**src/rtl/defusion_pkg.sv**
```systemverilog
// Shared widths, constants, FSM encoding and the saturating x2 conversion
// used by the de-fusion datapath.
package defusion_pkg;

  localparam int DATA_W     = 16;
  localparam int PF_W       = 32;
  localparam int NCH        = 6;
  localparam int DIV_CYCLES = 33;

  localparam logic [PF_W-1:0] P2_SAT = 32'h7FFF_FFFF;

  typedef enum logic [2:0] {
    IDLE,
    CALC,
    DIVP,
    DIVX,
    OUT
  } state_e;

  // Clamp a signed 33-bit quotient into the signed 16-bit state range.
  function automatic logic signed [DATA_W-1:0] sat_x2(input logic signed [32:0] v);
    if (v > 33'sd32767) begin
      return 16'sh7FFF;
    end else if (v < -33'sd32768) begin
      return 16'sh8000;
    end else begin
      return v[DATA_W-1:0];
    end
  endfunction

endpackage

```
**src/rtl/defusion_unit_seq_div33.sv**
```systemverilog
// Restoring unsigned divider: 33-bit dividend / 16-bit divisor, one quotient
// bit per cycle, exactly DIV_CYCLES iterations after the start edge.
module seq_div33
  import defusion_pkg::*;
(
  input  logic        clk,
  input  logic        rst_n,
  input  logic        start_i,
  input  logic [32:0] dividend_i,
  input  logic [15:0] divisor_i,
  output logic        busy_o,
  output logic        done_o,
  output logic [32:0] quotient_o
);

  logic [15:0] rem_q;
  logic [15:0] div_q;
  logic [32:0] quo_q;
  logic [5:0]  cnt_q;
  logic        busy_q;

  logic [16:0] shifted;
  logic [15:0] rem_d;
  logic [32:0] quo_d;

  // NOTE: every variable written here gets a value on every path, so no
  // latch can be inferred from this block.
  always_comb begin
    shifted = {rem_q, quo_q[32]};
    rem_d   = shifted[15:0];
    quo_d   = {quo_q[31:0], 1'b0};
    if (shifted >= {1'b0, div_q}) begin
      rem_d = shifted[15:0] - div_q;
      quo_d = {quo_q[31:0], 1'b1};
    end
  end

  // The final quotient is offered combinationally during the last iteration
  // so the caller can capture it and restart on the same edge.
  assign busy_o     = busy_q;
  assign done_o     = busy_q && (cnt_q == 6'd1);
  assign quotient_o = quo_d;

  // NOTE: sequential state uses non-blocking assignments only, so every
  // register samples the pre-edge values regardless of statement order.
  always_ff @(posedge clk or negedge rst_n) begin
    if (!rst_n) begin
      rem_q  <= '0;
      div_q  <= '0;
      quo_q  <= '0;
      cnt_q  <= '0;
      busy_q <= 1'b0;
    end else if (start_i) begin
      rem_q  <= '0;
      div_q  <= divisor_i;
      quo_q  <= dividend_i;
      cnt_q  <= 6'(DIV_CYCLES);
      busy_q <= 1'b1;
    end else if (busy_q) begin
      rem_q <= rem_d;
      quo_q <= quo_d;
      cnt_q <= cnt_q - 6'd1;
      if (cnt_q == 6'd1) begin
        busy_q <= 1'b0;
      end
    end
  end

endmodule

```
**src/rtl/defusion_unit.sv**
```systemverilog
// Recovers the second contributor (x2, p2) of a fused track estimate by
// information subtraction, one element at a time over valid/ready streams.
module defusion_unit
  import defusion_pkg::*;
(
  input  logic                     clk,
  input  logic                     rst_n,
  input  logic                     in_valid,
  output logic                     in_ready,
  input  logic signed [DATA_W-1:0] xf,
  input  logic signed [DATA_W-1:0] x1,
  input  logic signed [PF_W-1:0]   pf,
  input  logic signed [DATA_W-1:0] p1,
  output logic                     out_valid,
  input  logic                     out_ready,
  output logic signed [DATA_W-1:0] x2,
  output logic        [PF_W-1:0]   p2,
  output logic        [2:0]        out_ch,
  output logic                     out_last,
  output logic                     out_err
);

  state_e state_q, state_d;

  logic                     in_ready_q;
  logic                     out_valid_q;
  logic                     err_q;
  logic signed [DATA_W-1:0] x2_q;
  logic        [PF_W-1:0]   p2_q;
  logic        [2:0]        ch_q;

  logic signed [DATA_W-1:0] xf_q, x1_q, p1_q;
  logic signed [PF_W-1:0]   pf_q;
  logic signed [16:0]       d_q;
  logic signed [32:0]       nx_q;

  logic signed [16:0] d_c;
  logic        [31:0] np_c;
  logic signed [32:0] nx_c;
  logic               err_c;
  logic        [32:0] nx_mag;
  logic signed [32:0] x2_full;

  logic        div_start;
  logic [32:0] div_dividend;
  logic [15:0] div_divisor;
  logic        div_busy;
  logic        div_done;
  logic [32:0] div_quo;

  logic accept;
  logic handshake;

  assign accept    = in_valid && in_ready_q;
  assign handshake = out_valid_q && out_ready;

  // Products are formed at 33 bits; in-range operands never overflow that.
  always_comb begin
    d_c    = 17'(p1_q) - $signed(pf_q[16:0]);
    np_c   = {16'b0, p1_q} * {16'b0, pf_q[15:0]};
    nx_c   = 33'(xf_q) * 33'(p1_q) - 33'(x1_q) * $signed({17'b0, pf_q[15:0]});
    err_c  = (pf_q <= 0) || (p1_q <= 0) || (pf_q >= 32'(p1_q));
    nx_mag = nx_q[32] ? 33'(-nx_q) : nx_q;
    x2_full = nx_q[32] ? -$signed(div_quo) : $signed(div_quo);
  end

  always_comb begin
    state_d      = state_q;
    div_start    = 1'b0;
    div_dividend = '0;
    div_divisor  = '0;
    unique case (state_q)
      IDLE: if (accept) state_d = CALC;
      CALC: begin
        if (err_c) begin
          state_d = OUT;
        end else begin
          div_start    = 1'b1;
          div_dividend = {1'b0, np_c};
          div_divisor  = d_c[15:0];
          state_d      = DIVP;
        end
      end
      DIVP: begin
        if (div_done) begin
          div_start    = 1'b1;
          div_dividend = nx_mag;
          div_divisor  = d_q[15:0];
          state_d      = DIVX;
        end
      end
      DIVX: if (div_done) state_d = OUT;
      OUT:  if (handshake) state_d = IDLE;
      default: state_d = IDLE;
    endcase
  end

  seq_div33 u_div (
    .clk        (clk),
    .rst_n      (rst_n),
    .start_i    (div_start),
    .dividend_i (div_dividend),
    .divisor_i  (div_divisor),
    .busy_o     (div_busy),
    .done_o     (div_done),
    .quotient_o (div_quo)
  );

  // NOTE: the operand latches are reset along with the outputs so that every
  // register holds a known value out of reset, not only the visible ones.
  always_ff @(posedge clk or negedge rst_n) begin
    if (!rst_n) begin
      state_q     <= IDLE;
      in_ready_q  <= 1'b0;
      out_valid_q <= 1'b0;
      err_q       <= 1'b0;
      x2_q        <= '0;
      p2_q        <= '0;
      ch_q        <= '0;
      xf_q        <= '0;
      x1_q        <= '0;
      p1_q        <= '0;
      pf_q        <= '0;
      d_q         <= '0;
      nx_q        <= '0;
    end else begin
      state_q    <= state_d;
      // Ready reopens one edge after returning to IDLE.
      in_ready_q <= (state_q == IDLE) && !accept && !div_busy;

      unique case (state_q)
        IDLE: begin
          if (accept) begin
            xf_q <= xf;
            x1_q <= x1;
            p1_q <= p1;
            pf_q <= pf;
          end
        end
        CALC: begin
          d_q   <= d_c;
          nx_q  <= nx_c;
          err_q <= err_c;
          if (err_c) begin
            p2_q <= P2_SAT;
            x2_q <= x1_q;
          end
        end
        DIVP: if (div_done) p2_q <= div_quo[31:0];
        DIVX: begin
          if (div_done) begin
            x2_q        <= sat_x2(x2_full);
            out_valid_q <= 1'b1;
          end
        end
        OUT: begin
          if (!out_valid_q) begin
            out_valid_q <= 1'b1;
          end else if (out_ready) begin
            out_valid_q <= 1'b0;
            ch_q        <= (ch_q == 3'(NCH - 1)) ? 3'd0 : ch_q + 3'd1;
          end
        end
        default: ;
      endcase
    end
  end

  assign in_ready  = in_ready_q;
  assign out_valid = out_valid_q;
  assign x2        = x2_q;
  assign p2        = p2_q;
  assign out_ch    = ch_q;
  assign out_last  = (ch_q == 3'(NCH - 1));
  assign out_err   = err_q;

endmodule

```
**config.mk**
```make
export PLATFORM = ihp-sg13g2
export DESIGN_NAME = defusion_unit
export DESIGN_NICKNAME = d
export VERILOG_FILES = /design/src/rtl/defusion_pkg.sv /design/src/rtl/defusion_unit_seq_div33.sv /design/src/rtl/defusion_unit.sv
export SDC_FILE = /design/constraint.sdc
export NUM_CORES = 2
export LEC_CHECK = 0
export BUFFER_PORTS_ARGS = -buffer_cell sg13g2_buf_2
export CAP_MARGIN = 20
export CORE_MARGIN = 20
export CORE_UTILIZATION = 60
export DETAILED_ROUTE_END_ITERATION = 12
export GPL_TIMING_DRIVEN = 1
export PLACE_DENSITY = 0.8
export SETUP_SLACK_MARGIN = 0.5
export SLEW_MARGIN = 20
export SYNTH_ARGS = -nofsm -noshare
export SYNTH_HDL_FRONTEND = slang
export SYNTH_SLANG_ARGS = --single-unit
export TNS_END_PERCENT = 5
```
**constraint.sdc**
```tcl
create_clock -name clk -period 4.5 [get_ports clk]
set_input_delay 0.45 -clock clk [delete_from_list [all_inputs] [get_ports clk]]
set_output_delay 0.45 -clock clk [all_outputs]
set_load 0.02 [all_outputs]
```
==> results_dict.tcl <==
set metrics [dict create \
    cpMostUsedCell "buf_8" \
    die-area_mm2 0.1962 \
    tightestPinTransition_ps 875.3 \
    drt-pass1-iter-count 6 \
    routabilityCongestion 0.5581 \
    crit_fanout 5 \
    netlist_instances 8442 \
    nets 10720 \
    htree_num_levels 3 \
    regArea_mm2 0.01267 \
    multiInputGateArea_mm2 0.07218 \
    fill_cells 7197 \
    totalWireLength_mm 284.6 \
    grt-ovfl-total 0 \
    num_vias 68450 \
    critPathKind "flip-flop to flip-flop" \
    crit_buf_inv 32 \
    chipHeight_um 443.0 \
    numCtsBuffers 42 \
    netlist_area_mm2 0.09743 \
    io_pins 139 \
    core_area_mm2 0.1598 \
    fin_util_pct 72.72 \
    status "complete, but fails checks" \
    area_growth_pct 19.30 \
    drt-initial-drc-count 7227 \
    tapCellCount 0 \
    antenna_found_initial 2 \
    drv_fanout 0 \
    setup_ws_ps -1414 \
    antenna_left 0 \
    wl_per_cell_um 26.74 \
    grt_pass1_wl_mm 412.8 \
    drc_errors 0 \
    min_path_type "flip-flop to flip-flop" \
    critPathSlowestCell "xnor2_1" \
    synth_seq_cells 258 \
    fin_skew_ps 33.55 \
    cts_max_path_buffers 3 \
    die_w_um 443.0 \
    dp_hpwl_mm 224.4 \
    slew_headroom_pct 65.09 \
    place_ws_ps -763.5 \
    cp.arrival_ps 6060 \
    worstPathRequired_ps 4650 \
    synth_nets 8526 \
    final_common_cell "buf_1" \
    grt_max_degree 9 \
    vias_per_cell 6.430 \
    syn_avg_cell_area_um2 11.54 \
    clk_pin_slew_worst_paths_ps 30 \
    final-hold-violation-count 0 \
    cts_tree "built" \
    path_delay_family "buffers and inverters" \
    drt-metal2-wl_mm 124.4 \
    synth_seq_area_share_pct 12.97 \
    rsz0062_at_grt "yes" \
    fin_crit_ps 5914 \
    metal3_length_mm 110.4 \
    yosysWarningCount 1 \
    clk_latency_ps 310 \
    crit_path_start_kind "flip-flop" \
    max_stage_delay_ps 330 \
    finalSetupViolations 30 \
    wl_metal4_mm 47.89 \
    synthDistinctLibCells 40 \
    cap_violations 0 \
    rows 105 \
    worstSetupEndpointType "flip-flop" \
    first_global_vias 60410 \
    hold_buffers 0 \
    mostFrequentLayoutCells "2,477 x buf_1, 1,317 x nand2_1, 1,201 x xnor2_1" \
    grtUsageTotal_pct 17.39 \
    max_freq_mhz 169.1 \
    violations "negative setup slack" \
    slew_violations 0 \
    n_antenna_cell 0 \
    cts_sinks 258 \
    port_buffers 138 \
    finalCritPeriodShare_pct 131.4 \
    start_util_pct 60.95 \
    clockRootBuffer "buf_16" \
    drive_gt1_share_pct 8.455 \
]
[stage by stage]
stage | instance area [µm²] | hold slack [ps] | setup TNS, ps | cells
floorplan | 97430 | 262.4 | 0 | 8442
global placement | 110600 | 274.0 | -4007 | 10380
detailed placement | 110600 | 277.3 | -7896 | 10390
CTS | 114600 | 246.3 | -6137 | 10600
global route | 116200 | 223.1 | -31230 | 10650
finish | 116200 | 291.2 | -19760 | 10650
[area by class of cell]
class | instances | area share (%)
Multi-Input combinational cell | 6892 | 62.10
Timing Repair Buffer | 3157 | 23.72
Sequential cell | 258 | 10.90
Clock buffer | 49 | 1.912
Inverter | 286 | 1.353
Clock inverter | 3 | 0.01873
[Yosys cell counts (all sizes together)]
| cell type | instances | share of area (%) |
|---|---|---|
| o21ai | 846 | 7.9 |
| and3 | 47 | 0.61 |
| nand2 | 1351 | 10 |
| nor2b | 132 | 1.3 |
| nand3b | 31 | 0.40 |
| inv | 286 | 1.6 |
| xnor2 | 1201 | 18 |
| and2 | 212 | 2.0 |
| and4 | 25 | 0.37 |
| a22oi | 254 | 2.8 |
| or4 | 10 | 0.15 |
| nand4 | 121 | 1.4 |
| mux4 | 1 | 0.039 |
| buf | 1006 | 12 |
| nand2b | 228 | 2.1 |
| dfrbpq | 258 | 13 |
| nand3 | 137 | 1.3 |
| nor4 | 25 | 0.28 |
| a221oi | 86 | 1.3 |
| nor3 | 133 | 1.3 |
| a21o | 179 | 2.3 |
| or3 | 44 | 0.57 |
| mux2 | 148 | 2.8 |
| or2 | 193 | 1.8 |
| a21oi | 510 | 4.8 |
| nor2 | 590 | 4.4 |
| xor2 | 388 | 5.8 |
[tightest hold or removal path, stage by stage (launching register included)]
cell and delay (ps):
dfrbpq_1 170, inv_1 40, a22oi_1 40
[final timing paths]
check,startpoint,slack [ps],cells after the start,endpoint
hold / removal,p2[3],290,2,p2[3]
min in group asynchronous,rst_n,430,1,u_div.quo_q[13]
hold reg to reg,p2[3],290,2,p2[3]
setup reg to reg,pf_q[7],-1410,50,nx_q[15]
max in group asynchronous,rst_n,2730,5,x1_q[13]
setup / recovery,pf_q[7],-1410,50,nx_q[15]
[layer usage]
layer / track usage, % / up-vias / share of wire [%]
Metal2: 42.74 / 30150 / 44
Metal1: - / 32140 / -
Metal3: 24.94 / 5950 / 39
Metal4: 3.769 / 207 / 17
Metal5: 0.2396 / - / 0.68
[cells by family after synthesis]
kind of cell,Yosys count,share of synthesized area (%)
and+or+nand+nor,3279,27.99
xor gates and xnor gates,1589,23.68
DFF,258,12.97
muxes,149,2.796
buffers and inverters,1292,13.44
AOI/OAI and AO/OA,1875,19.12
[flip-flops by register name, indices dropped and copies added, names as in the netlist]
register / count
nx_q: 33
u_div.quo_q: 33
p2: 32
pf_q: 32
d_q: 16
p1_q: 16
u_div.div_q: 16
u_div.rem_q: 16
x1_q: 16
x2: 16
xf_q: 16
u_div.cnt_q: 6
out_ch: 3
state_q: 3
in_ready: 1
out_err: 1
out_valid: 1
u_div.busy_o: 1
[timing repair]
| item | CTS | global route |
|---|---|---|
| setup buffers | 161 | 43 |
| setup endpoints to repair | 115 | 147 |
| pin swaps | 175 | 188 |
| resized for setup | 119 | 230 |
Power is left out: the tool's default activity adds up to more than one toggle a clock period on the data nets, which glitch-free logic cannot reach.
